===== src/rtl/iocontroller_mc.sv =====
// Multi-channel syscall I/O controller: decodes acc into opcode/channel and runs a 4-phase
// req/ack handshake on one peripheral channel. Optional ack timeout under `IO_TIMEOUT_EN`.
module iocontroller_mc #(
    parameter int DATA_W    = 16,
    parameter int NCHAN     = 4,
    parameter int CHAN_W    = 2,
    parameter int TIMEOUT   = 255,
    parameter int TIMEOUT_W = 8
) (
    input  logic              clock,
    input  logic              reset,
    input  logic              runio,
    input  logic [DATA_W-1:0] acc,
    input  logic [NCHAN-1:0]  ioack,
    output logic              iobusy,
    output logic [NCHAN-1:0]  io_read,
    output logic [NCHAN-1:0]  io_write,
    output logic              acc_write,
    output logic              halted,
    output logic              ioerr,
    output logic [1:0]        err_code
);

    typedef enum logic [1:0] {
        ST_DECODE    = 2'd0,
        ST_WAITACK   = 2'd1,
        ST_WAITREADY = 2'd2,
        ST_HALT      = 2'd3
    } state_t;

    localparam logic [3:0] OP_HALT  = 4'd0;
    localparam logic [3:0] OP_LOAD  = 4'd1;
    localparam logic [3:0] OP_STORE = 4'd2;

    localparam logic [1:0] ERR_OPCODE  = 2'd1;
    localparam logic [1:0] ERR_CHANNEL = 2'd2;

    state_t              state_r;
    logic [CHAN_W-1:0]   ch_r;
    logic                err_done_r;
    logic                iobusy_r;
    logic [NCHAN-1:0]    io_read_r;
    logic [NCHAN-1:0]    io_write_r;
    logic                acc_write_r;
    logic                halted_r;
    logic                ioerr_r;
    logic [1:0]          err_code_r;

    logic [3:0]          opcode_s;
    logic [CHAN_W-1:0]   chan_s;
    logic                chan_ok_s;
    logic                ack_sel_s;
    logic [NCHAN-1:0]    onehot_s;
    logic                acc_unused_s;

    function automatic logic [NCHAN-1:0] chan_onehot(input logic [CHAN_W-1:0] ch);
        logic [NCHAN-1:0] v;
        v     = {NCHAN{1'b0}};
        v[ch] = 1'b1;
        return v;
    endfunction

    assign acc_unused_s = ^{acc[DATA_W-1:8+CHAN_W], acc[7:4]};

    // Syscall field decode and selected-channel acknowledge
    always_comb begin
        opcode_s  = acc[3:0];
        chan_s    = acc[8 +: CHAN_W];
        chan_ok_s = 1'b0;
        if (32'(chan_s) < NCHAN) begin
            chan_ok_s = 1'b1;
        end else begin
            chan_ok_s = 1'b0;
        end
        onehot_s  = chan_onehot(chan_s);
        ack_sel_s = ioack[ch_r];
    end

`ifdef IO_TIMEOUT_EN
    logic [TIMEOUT_W-1:0] tmo_cnt_r;
`else
    localparam int tmo_unused = TIMEOUT + TIMEOUT_W;
`endif

    // Controller state, sticky flags and registered strobes; updates on the falling edge
    always_ff @(negedge clock or negedge reset) begin
        if (!reset) begin
            state_r     <= ST_DECODE;
            ch_r        <= {CHAN_W{1'b0}};
            err_done_r  <= 1'b0;
            iobusy_r    <= 1'b1;
            io_read_r   <= {NCHAN{1'b0}};
            io_write_r  <= {NCHAN{1'b0}};
            acc_write_r <= 1'b0;
            halted_r    <= 1'b0;
            ioerr_r     <= 1'b0;
            err_code_r  <= 2'd0;
`ifdef IO_TIMEOUT_EN
            tmo_cnt_r   <= {TIMEOUT_W{1'b0}};
`endif
        end else begin
            case (state_r)
                ST_DECODE: begin
                    iobusy_r   <= 1'b1;
                    err_done_r <= 1'b0;
                    if (runio) begin
                        if (opcode_s == OP_HALT) begin
                            halted_r <= 1'b1;
                            state_r  <= ST_HALT;
                        end else if ((opcode_s == OP_LOAD) || (opcode_s == OP_STORE)) begin
                            if (chan_ok_s) begin
                                ch_r <= chan_s;
                                if (opcode_s == OP_LOAD) begin
                                    io_read_r   <= onehot_s;
                                    acc_write_r <= 1'b1;
                                end else begin
                                    io_write_r  <= onehot_s;
                                end
`ifdef IO_TIMEOUT_EN
                                tmo_cnt_r <= {TIMEOUT_W{1'b0}};
`endif
                                state_r <= ST_WAITACK;
                            end else begin
                                ioerr_r    <= 1'b1;
                                err_code_r <= ioerr_r ? err_code_r : ERR_CHANNEL;
                                iobusy_r   <= 1'b0;
                                err_done_r <= 1'b1;
                                state_r    <= ST_WAITREADY;
                            end
                        end else begin
                            ioerr_r    <= 1'b1;
                            err_code_r <= ioerr_r ? err_code_r : ERR_OPCODE;
                            iobusy_r   <= 1'b0;
                            err_done_r <= 1'b1;
                            state_r    <= ST_WAITREADY;
                        end
                    end else begin
                        state_r <= ST_DECODE;
                    end
                end
                ST_WAITACK: begin
                    if (ack_sel_s) begin
                        io_read_r   <= {NCHAN{1'b0}};
                        io_write_r  <= {NCHAN{1'b0}};
                        acc_write_r <= 1'b0;
                        iobusy_r    <= 1'b0;
                        state_r     <= ST_WAITREADY;
                    end
`ifdef IO_TIMEOUT_EN
                    // Ack on the expiry edge is checked first, so it completes normally
                    else if (tmo_cnt_r == TIMEOUT_W'(TIMEOUT - 1)) begin
                        io_read_r   <= {NCHAN{1'b0}};
                        io_write_r  <= {NCHAN{1'b0}};
                        acc_write_r <= 1'b0;
                        ioerr_r     <= 1'b1;
                        err_code_r  <= ioerr_r ? err_code_r : 2'd3;
                        iobusy_r    <= 1'b0;
                        state_r     <= ST_DECODE;
                    end else begin
                        tmo_cnt_r <= tmo_cnt_r + {{(TIMEOUT_W-1){1'b0}}, 1'b1};
                    end
`else
                    else begin
                        state_r <= ST_WAITACK;
                    end
`endif
                end
                ST_WAITREADY: begin
                    iobusy_r <= 1'b1;
                    if (err_done_r || !ack_sel_s) begin
                        err_done_r <= 1'b0;
                        state_r    <= ST_DECODE;
                    end else begin
                        state_r <= ST_WAITREADY;
                    end
                end
                ST_HALT: begin
                    state_r <= ST_HALT;
                end
                default: begin
                    io_read_r   <= {NCHAN{1'b0}};
                    io_write_r  <= {NCHAN{1'b0}};
                    acc_write_r <= 1'b0;
                    iobusy_r    <= 1'b1;
                    state_r     <= ST_DECODE;
                end
            endcase
        end
    end

    assign iobusy    = iobusy_r;
    assign io_read   = io_read_r;
    assign io_write  = io_write_r;
    assign acc_write = acc_write_r;
    assign halted    = halted_r;
    assign ioerr     = ioerr_r;
    assign err_code  = err_code_r;

endmodule


===== config.mk =====
export PLATFORM = ihp-sg13g2
export DESIGN_NAME = iocontroller_mc
export DESIGN_NICKNAME = d
export VERILOG_FILES = /design/src/rtl/iocontroller_mc.sv
export SDC_FILE = /design/constraint.sdc
export NUM_CORES = 1
export LEC_CHECK = 0
export BUFFER_PORTS_ARGS = -buffer_cell sg13g2_buf_4
export CAP_MARGIN = 10
export CORE_AREA = 18 18 81 84
export DETAILED_ROUTE_END_ITERATION = 10
export DIE_AREA = 0 0 99 102
export HOLD_SLACK_MARGIN = 0.15
export MAX_ROUTING_LAYER = Metal4
export PLACE_DENSITY = 0.7
export SYNTH_ARGS = -nofsm -noshare
export SYNTH_HDL_FRONTEND = slang
export SYNTH_SLANG_ARGS = --single-unit

===== constraint.sdc =====
create_clock -name clock -period 1.1 [get_ports clock]
set_clock_uncertainty 0.05 [all_clocks]
set_input_delay 0.22 -clock clock [delete_from_list [all_inputs] [get_ports clock]]
set_output_delay 0.22 -clock clock [all_outputs]
set_load 0.02 [all_outputs]

Yosys cells after proc, flatten, opt, wreduce, memory -nomap -nowiden

Index checks and enable logic that the tools add are counted.

Order comparisons: 3
Eq/ne operators: 12
Multiplexer cells: 39
Bitwise gates (word level): 3
Reduce and logical (&&, ||, !) cells: 17

Operators by type and width:

| operator                                                              | count |
|---|---|
| 4-bit 2-to-1 mux                                                      | 9 |
| 4-bit one-hot mux with 2 select lines                                 | 2 |
| 1-bit 2-to-1 mux                                                      | 15 |
| 2-bit 2-to-1 mux                                                      | 7 |
| 2-bit inequality test (second input constant)                         | 7 |
| 6-bit AND reduction                                                   | 2 |
| 2-bit one-hot mux with 4 select lines                                 | 1 |
| 4-bit AND reduction                                                   | 2 |
| 2-bit by 3-bit < comparator with 1-bit output (second input constant) | 2 |
| 5-bit AND reduction                                                   | 1 |
| 2-bit == test (second input constant)                                 | 2 |
| 4-bit by 1-bit == test with 1-bit output (second input constant)      | 1 |
| 4-bit by 2-bit == test with 1-bit output (second input constant)      | 1 |
| 4-bit zero test                                                       | 1 |
| 1-bit one-hot mux with 2 select lines                                 | 2 |
| 2-bit AND reduction                                                   | 2 |
| 2-bit nonzero test                                                    | 2 |
| 1-bit NOT                                                             | 3 |
| 1-bit one-hot mux with 3 select lines                                 | 1 |
| 3-bit AND reduction                                                   | 1 |
| 3-bit nonzero test                                                    | 1 |
| 1-bit binary-select mux with 2-bit select                             | 1 |
| 1-bit demux with 2-bit select                                         | 1 |
| 2-bit by 1-bit == test with 1-bit output (second input constant)      | 1 |
| 5 further kinds                                                       | 6 |

Flip-flop bits (word level): 19
Input port bits: 23
Output and inout bits: 14
Word-level logic and storage cells: 84

Longest topological paths before layout

Gate-level depths: netlist of run 1.

Word-level depth: 9
Mapped depth: 4

==> results of run 1 <==
==> worst register-to-register path, stage by stage, from the launching register on <==
cell and delay [ns]:
dfrbpq_1 0.18, mux4_1 0.21, nand3b_1 0.10, a221oi_1 0.16
buf_2 0.14, mux2_1 0.17
==> layer usage <==
layer	up-vias	share of wire	global-route usage
Metal1	467	-	-
Metal2	358	0.62	0.1608
Metal3	29	0.33	0.06800
Metal4	0	0.050	0
Metal5	-	0	-
==> worst paths after layout <==
path                          endpoint  depth (start not counted)  slack [ns]
min in group asynchronous  io_write[0]                          2        0.76
max in group asynchronous   state_r[1]                          2        0.19
max                        io_write[2]                          6       -0.40
min                         err_done_r                          2        0.25
min reg2reg                 err_done_r                          2        0.25
max reg2reg                io_write[2]                          5       -0.03
==> area by class of cell <==
class | instances | area (sq um) | share of cell area
clock buffer | 5 | 45.36 | 0.01637
clock inverter | 20 | 108.9 | 0.03929
inverter | 6 | 34.47 | 0.01244
multi-input combinational | 52 | 640.5 | 0.2312
sequential | 18 | 905.4 | 0.3268
tie | 1 | 7.258 | 0.002620
timing repair buffer | 66 | 1029 | 0.3713
==> cells by family (layout without fill, tap and decap cells) <==
logic type / after synthesis / count (layout) / synth area share
xor gates and xnor gates: 1 / 1 / 0.009390
muxes: 11 / 11 / 0.1432
and+or+nand+nor: 29 / 29 / 0.1714
AOI/OAI and AO/OA: 11 / 11 / 0.07153
buffers and inverters: 8 / 97 / 0.02934
other: 1 / 1 / 0.004695
DFF: 18 / 18 / 0.5705
==> what timing repair did <==
| item | CTS | global route |
|---|---|---|
| setup buffers | 6 | 2 |
| pin swaps | 11 | 6 |
| resized for setup | 41 | 12 |
| endpoints found under the setup margin | 31 | 31 |
==> Yosys cell counts (all sizes together), types with 3 or more instances <==
library cell  count  area (sq um)
a22oi             3         32.55
dfrbpq           18         881.8
inv               7         38.10
mux2             10         183.3
nand2             7         50.80
nand2b            5         45.36
nor2              3         21.77
nor3              3         27.22
o21ai             5         45.36
==> power by group <==
part,switching (uW),internal [uW]
clock network,241,147
logic,451,811
registers,146,1290
total,839,2250
==> metrics by stage <==
stage,setup TNS [ns],setup WS (ns),instances,area (sq um)
floorplan,-6.620,-0.6465,79,1557
global placement,-9.095,-0.6355,138,2206
detailed placement,-9.325,-0.6469,138,2206
CTS,-7.479,-0.4152,168,2689
global route,-8.267,-0.4400,168,2771
finish,-7.288,-0.4010,168,2771
==> state kept, by name (all words and copies together) (netlist names), 2 cells and up <==
name / flops
ch_r: 2
io_read: 4
io_write: 4
state_r: 2
==> cell usage in the layout, fill, tap and decap left out, types with 2 or more instances in the layout <==
master     n
buf_1     31
a22oi_1    3
mux2_1     9
nand2_2    2
nand3b_1   2
dfrbpq_2  13
a21oi_1    2
buf_2     10
o21ai_1    5
nor2_1     2
nand2_1    5
buf_8     22
inv_1     25
buf_4      4
nand2b_1   4
nor3_1     2
dfrbpq_1   5
buf_16     4
and3_1     2
==> results.ini, run 1 <==
[grt]
grt_pass1_vias=894
grt_max_degree=9
grt_pass1_wl_microns=5860
overflow=0
grt_util_all_layers=0.07559
antenna_found_initial=0

[logic_synthesis]
synth_seq_cells=18
syn-num-nets=102
ys_warn_count=1
syn_inst=79
netlist_area_sq_um=1546
synth_cell_types=23
ys_seq_area_frac=0.5705
synth_flop_cell=dfrbpq_1
post_synth.cell_area_avg_sq_um=19.57

[routing]
wl_per_cell_microns=22.24
drt-metal2-wl_microns=2311
dr.pass1.iters=4
drt-initial-drc-count=80
wl_metal3_microns=1240
antenna_left=0
wl_metal4_microns=185
wl_microns=3736
via_per_inst=5.083
drc=0
vias=854

[floorplanning]
num_rows=17
die_w_microns=99
io_pins=37
nWellTaps=0
core_area_sq_um=4010
die_area_sq_um=10100
dieHeight_microns=102
initial_core_util=0.3855

[timing]
setup-violations-final=31
rsz0062_at_grt=yes
slew_headroom=0.9374
slew_violations=0
drv_fanout=0
whs_ns=0.2505
worst_pin_slew_ns=0.1569
hold_viol_final=0
worst_slack_ns=-0.4010

[setup_path]
r2r-start=ch_r[0]
crit_required_ns=0.59
cp_max_fo=4
slowest_delay_ns=0.16
crit_slowest_cell=mux4_1
arrival_ns=1.00
critPathCaptureType=flip-flop
path_class=in -> reg
start_kind=primary input
worst-path-buf-inv=2
crit_start=ioack[2]
crit_family=multiplexers
path_cells=buf_16, mux4_1, nand3b_1, a221oi_1, buf_2, mux2_1

[cells_and_area]
diodes=0
nNetsFinal=191
fillers=186
syn2layout_area_growth_pct=79.23
drive_above_1_share=0.3690
utilization=0.6910

[pwr]
cellPowerDensity_nw_per_um2=1115
vdd_drop_max_mv=6.113
power.leakage_uw=0.1063
power_uw=3089

[clock_network]
cts_buffer_depth=2
insertion_delay_ns=0.22
path_clk_slew_ns=0.03
clockRootBuffer=buf_2
h-tree-depth=2
cts_tree=built
postCtsHoldBufs=0
cts_buffers=5
clkSinkCount=18

[placed_design]
port_buffers=25
routabilityCongestion=0.6287
hpwl_microns=2523

[status]
status=finished, violations left
failed_checks=negative setup slack

[min_path]
worstHoldPathType=reg -> reg
min-delay-start=err_done_r

[job]
cap_violations=0

Power figures use the tool's default switching activity.
==> run 2: changes to the inputs <==
Settings changed: REMOVE_ABC_BUFFERS from default to 1.
==> results.ini, run 2 (synthesis gave the netlist of run 1 again) <==
[routing]
highest_layer=Metal4
wl_metal4_microns=192
drt-metal2-wl_microns=1929
wl_microns=3649
vias=890
drt-initial-drc-count=135
wl_per_cell_microns=21.85
wl_metal3_microns=1527
via_per_inst=5.329
antenna_left=0
drc=0
dr.pass1.iters=4

[placed_design]
port_buffers=25
routabilityCongestion=0.6136
place_area_sq_um=2181
hpwl_microns=2491

[cells_and_area]
syn2layout_area_growth_pct=76.29
final_common_cell=buf_1
multiInputGateArea_sq_um=631.4
final_area_sq_um=2725
final_cell_mix=buf_1 (32), inv_1 (25), buf_8 (20)
nNetsFinal=190
drive_above_1_share=0.3413
fillers=186
diodes=0
regArea_sq_um=905.4

[timing]
worst_slack_ns=-0.4330
rsz0062_at_grt=yes
drv_fanout=0
fin_tns_setup_ns=-7.896
hold_viol_final=0
setup-violations-final=31
slew_headroom=0.9403
slew_violations=0
worst_pin_slew_ns=0.1497

[setup_path]
cp_max_fo=2
critPathCaptureType=flip-flop
path_class=in -> reg
slowest_delay_ns=0.17
worst-path-buf-inv=3
path_cells=buf_16, mux4_1, nand3b_1, buf_1, a22oi_1, buf_2, mux2_1
r2r-start=ch_r[0]
crit_start=ioack[2]
crit_family=multiplexers
start_kind=primary input
crit_slowest_cell=mux4_1
arrival_ns=1.02
crit_required_ns=0.59

[floorplanning]
die_w_microns=99
io_pins=37
initial_core_util=0.3855
dieHeight_microns=102
core_area_sq_um=4010
num_rows=17
nWellTaps=0
die_area_sq_um=10100

[pwr]
vdd_drop_max_mv=8.204
cellPowerDensity_nw_per_um2=1109
power.leakage_uw=0.1093

[grt]
antenna_found_initial=0
grt_util_all_layers=0.07790
grt_max_degree=9
grt_pass1_vias=936
overflow=0
grt_pass1_wl_microns=6112

[clock_network]
h-tree-depth=2
postCtsHoldBufs=0
insertion_delay_ns=0.22
path_clk_slew_ns=0.03
cts_buffer_depth=2
cts_tree=built
cts_buffers=5
clockRootBuffer=buf_2
clkSinkCount=18

[status]
status=finished, violations left
failed_checks=negative setup slack

[min_path]
worstHoldPathType=reg -> reg
min-delay-start=halted

[job]
cap_violations=0

[run 2: metrics by stage]
| stage | total power, uW | worst slack [ns] | cells | utilization | hold WS [ns] |
|---|---|---|---|---|---|
| after floorplan | 1903 | -0.6589 | 78 | - | 0.2279 |
| after global placement | 2391 | -0.6572 | 136 | 0.5439 | 0.2211 |
| after detailed placement | 2406 | -0.6733 | 136 | 0.5439 | 0.2326 |
| after CTS | 3004 | -0.4403 | 166 | 0.6733 | 0.2466 |
| after global routing | 3215 | -0.4921 | 167 | 0.6796 | 0.2777 |
| final | 3023 | -0.4330 | 167 | 0.6796 | 0.2476 |
[run 2: power breakdown]
| group | switching [uW] | internal (uW) | total (uW) |
|---|---|---|---|
| clock | 253 | 147 | 400 |
| sequential | 140 | 1290 | 1430 |
| combinational | 424 | 767 | 1190 |
| total | 818 | 2200 | 3020 |
[run 2: final timing paths]
path / to / slack, ns / depth (start not counted)
setup reg to reg: io_read[0] / -0.05 / 6
hold / removal: halted / 0.25 / 1
hold reg to reg: halted / 0.25 / 1
max in group asynchronous: state_r[0] / 0.18 / 2
setup / recovery: io_read[0] / -0.43 / 7
min in group asynchronous: ch_r[0] / 0.70 / 1
[run 2: per-layer routing]
| metal | vias to the layer above | track usage |
|---|---|---|
| Metal1 | 463 | - |
| Metal2 | 389 | 0.1490 |
| Metal3 | 38 | 0.08324 |
| Metal4 | 0 | 0 |
| Metal5 | - | - |
[run 2: layout make-up]
| type | count | share of cell area |
|---|---|---|
| multi-input cells | 52 | 0.2317 |
| repair buffers | 65 | 0.3628 |
| clock buffers | 5 | 0.01664 |
| inverters | 6 | 0.01398 |
| clock inverters | 20 | 0.03995 |
| tie cells | 1 | 0.002663 |
| flip-flops and latches | 18 | 0.3322 |
[run 2: worst register-to-register path: cells and delay by family (launching register included)]
family / cells / stage delay [ns]
multiplexers: 2 / 0.37
buffers and inverters: 2 / 0.21
flip-flops: 1 / 0.18
AND/OR/NAND/NOR: 1 / 0.12
AO/OA/AOI/OAI: 1 / 0.10
[run 2: what timing repair did]
item                                   in CTS  in global routing
setup buffers                               6                  1
setup endpoints to repair                  31                 31
pin swaps                                   8                  4
resized for setup                          41                  6
endpoints found under the hold margin       0                  0
==> run 3: changes to the inputs <==
Settings changed: CAP_MARGIN 10 to default, CTS_BUF_LIST from default to sg13g2_buf_16.
==> results.ini, run 3 (synthesis gave the netlist of run 1 again) <==
[status]
status=finished, violations left
failed_checks=negative setup slack

[placed_design]
dpl.cell_count=136
dpl_worst_slack_ns=-0.6733
routabilityCongestion=0.6136
hpwl_microns=2491
port_buffers=25
place_area_sq_um=2181

[timing]
slew_headroom=0.9407
setup-violations-final=31
worst_slack_ns=-0.5010
hold_viol_final=0
worst_pin_slew_ns=0.1486
drv_fanout=0
slew_violations=0
rsz0062_at_grt=yes

[routing]
via_per_inst=5.482
drt-initial-drc-count=196
drc=0
vias=921
antenna_left=0
wl_per_cell_microns=26.18
wl_microns=4398
dr.pass1.iters=4

[pwr]
seq_power_share=0.379
cellPowerDensity_nw_per_um2=1285
switchingPower_uw=986.6
combinationalPowerShare=0.343
power.leakage_uw=0.1043
switching_share=0.2593
p_int_uw=2818
power_uw=3805
power_frac_clock=0.279
vdd_drop_max_mv=11.19

[grt]
grt_pass1_wl_microns=6631
use_metal4=0.007052
overflow=0
grt_use_metal2=0.1669
antenna_found_initial=0
grt-busiest-layer=Metal2
grt_util_all_layers=0.08697
grt_use_metal3=0.08696
grt_pass1_vias=966
grt_max_degree=9

[cells_and_area]
final_common_cell=buf_1
utilization=0.7385
syn2layout_area_growth_pct=91.55
final_area_sq_um=2961
drive_above_1_share=0.3631
final_cell_mix=buf_1 (32), inv_1 (25), buf_8 (20)
diodes=0
fillers=155
stdcell_count=168
nNetsFinal=191

[job]
cap_violations=0

[clock_network]
cts_buffers=5
h-tree-depth=2
cts_tree=built
clkSinkCount=18
path_clk_slew_ns=0.02
insertion_delay_ns=0.18
cts_buffer_depth=2
clockRootBuffer=buf_16

[floorplanning]
die_area_sq_um=10100
die_w_microns=99
initial_core_util=0.3855
dieHeight_microns=102
io_pins=37
nWellTaps=0
core_area_sq_um=4010
num_rows=17

[min_path]
worstHoldPathType=reg -> reg

[setup_path]
r2r_end=io_read[0]
critPathCapture=io_read[0]
arrival_ns=1.05
cp_max_fo=2
start_kind=primary input
ff2ff_path_depth=6
path_class=in -> reg
r2r-start=ch_r[0]
reg2reg_slack_ns=-0.08
crit_start=ioack[2]
critPathCaptureType=flip-flop
crit_required_ns=0.55

-- run 3: layer usage --
metal / vias up / wire [microns]
Metal5: - / 0
Metal4: 0 / 263
Metal3: 36 / 1612
Metal2: 422 / 2522
Metal1: 463 / -
-- run 3: power groups by stage --
stage	logic [uW]	clock network, uW	registers [uW]
5_1_grt	1390	1140	1460
3_3_place_gp	953	73.6	1360
2_1_floorplan	378	73.6	1450
4_1_cts	1200	1060	1420
3_5_place_dp	966	73.6	1370
6_report	1300	1060	1440
-- run 3: what timing repair did --
action / 4_1_cts / 5_1_grt
pin swaps: 7 / 5
hold buffers: 0 / 0
gates cloned: 0 / 0
gates resized for setup: 41 / 12
endpoints found under the setup margin: 31 / 31
setup buffers: 5 / 3
-- run 3: how the worst min path moves through the flow --
| stage | from | to | slack, ns | depth (start not counted) |
|---|---|---|---|---|
| floorplan | err_done_r | err_done_r | 0.23 | 2 |
| global placement | err_code[0] | err_code[0] | 0.22 | 2 |
| CTS | halted | halted | 0.25 | 1 |
| finish | halted | halted | 0.25 | 1 |
| global route | err_done_r | err_done_r | 0.28 | 2 |
| detailed placement | halted | halted | 0.23 | 1 |
-- run 3: cell type report --
cell class	instances	area [sq um]	share of cell area
Clock buffer	5	226.8	0.07659
Clock inverter	20	108.9	0.03676
Inverter	6	38.10	0.01287
Multi-Input combinational cell	52	640.5	0.2163
Sequential cell	18	905.4	0.3058
Tie cell	1	7.258	0.002451
Timing Repair Buffer	66	1034	0.3493
-- run 3: per-stage QoR --
| stage | TNS [ns] | hold WS (ns) |
|---|---|---|
| 6_report | -8.612 | 0.2548 |
| 5_1_grt | -9.619 | 0.2779 |
| 2_1_floorplan | -6.815 | 0.2279 |
| 3_3_place_gp | -9.656 | 0.2211 |
| 4_1_cts | -8.129 | 0.2451 |
| 3_5_place_dp | -9.947 | 0.2326 |
-- run 3: critical path, cell delays in order --
cell	delay, ns
buf_16	0.05
mux4_1	0.18
nand3b_1	0.12
buf_1	0.10
a22oi_1	0.11
buf_2	0.13
mux2_1	0.16
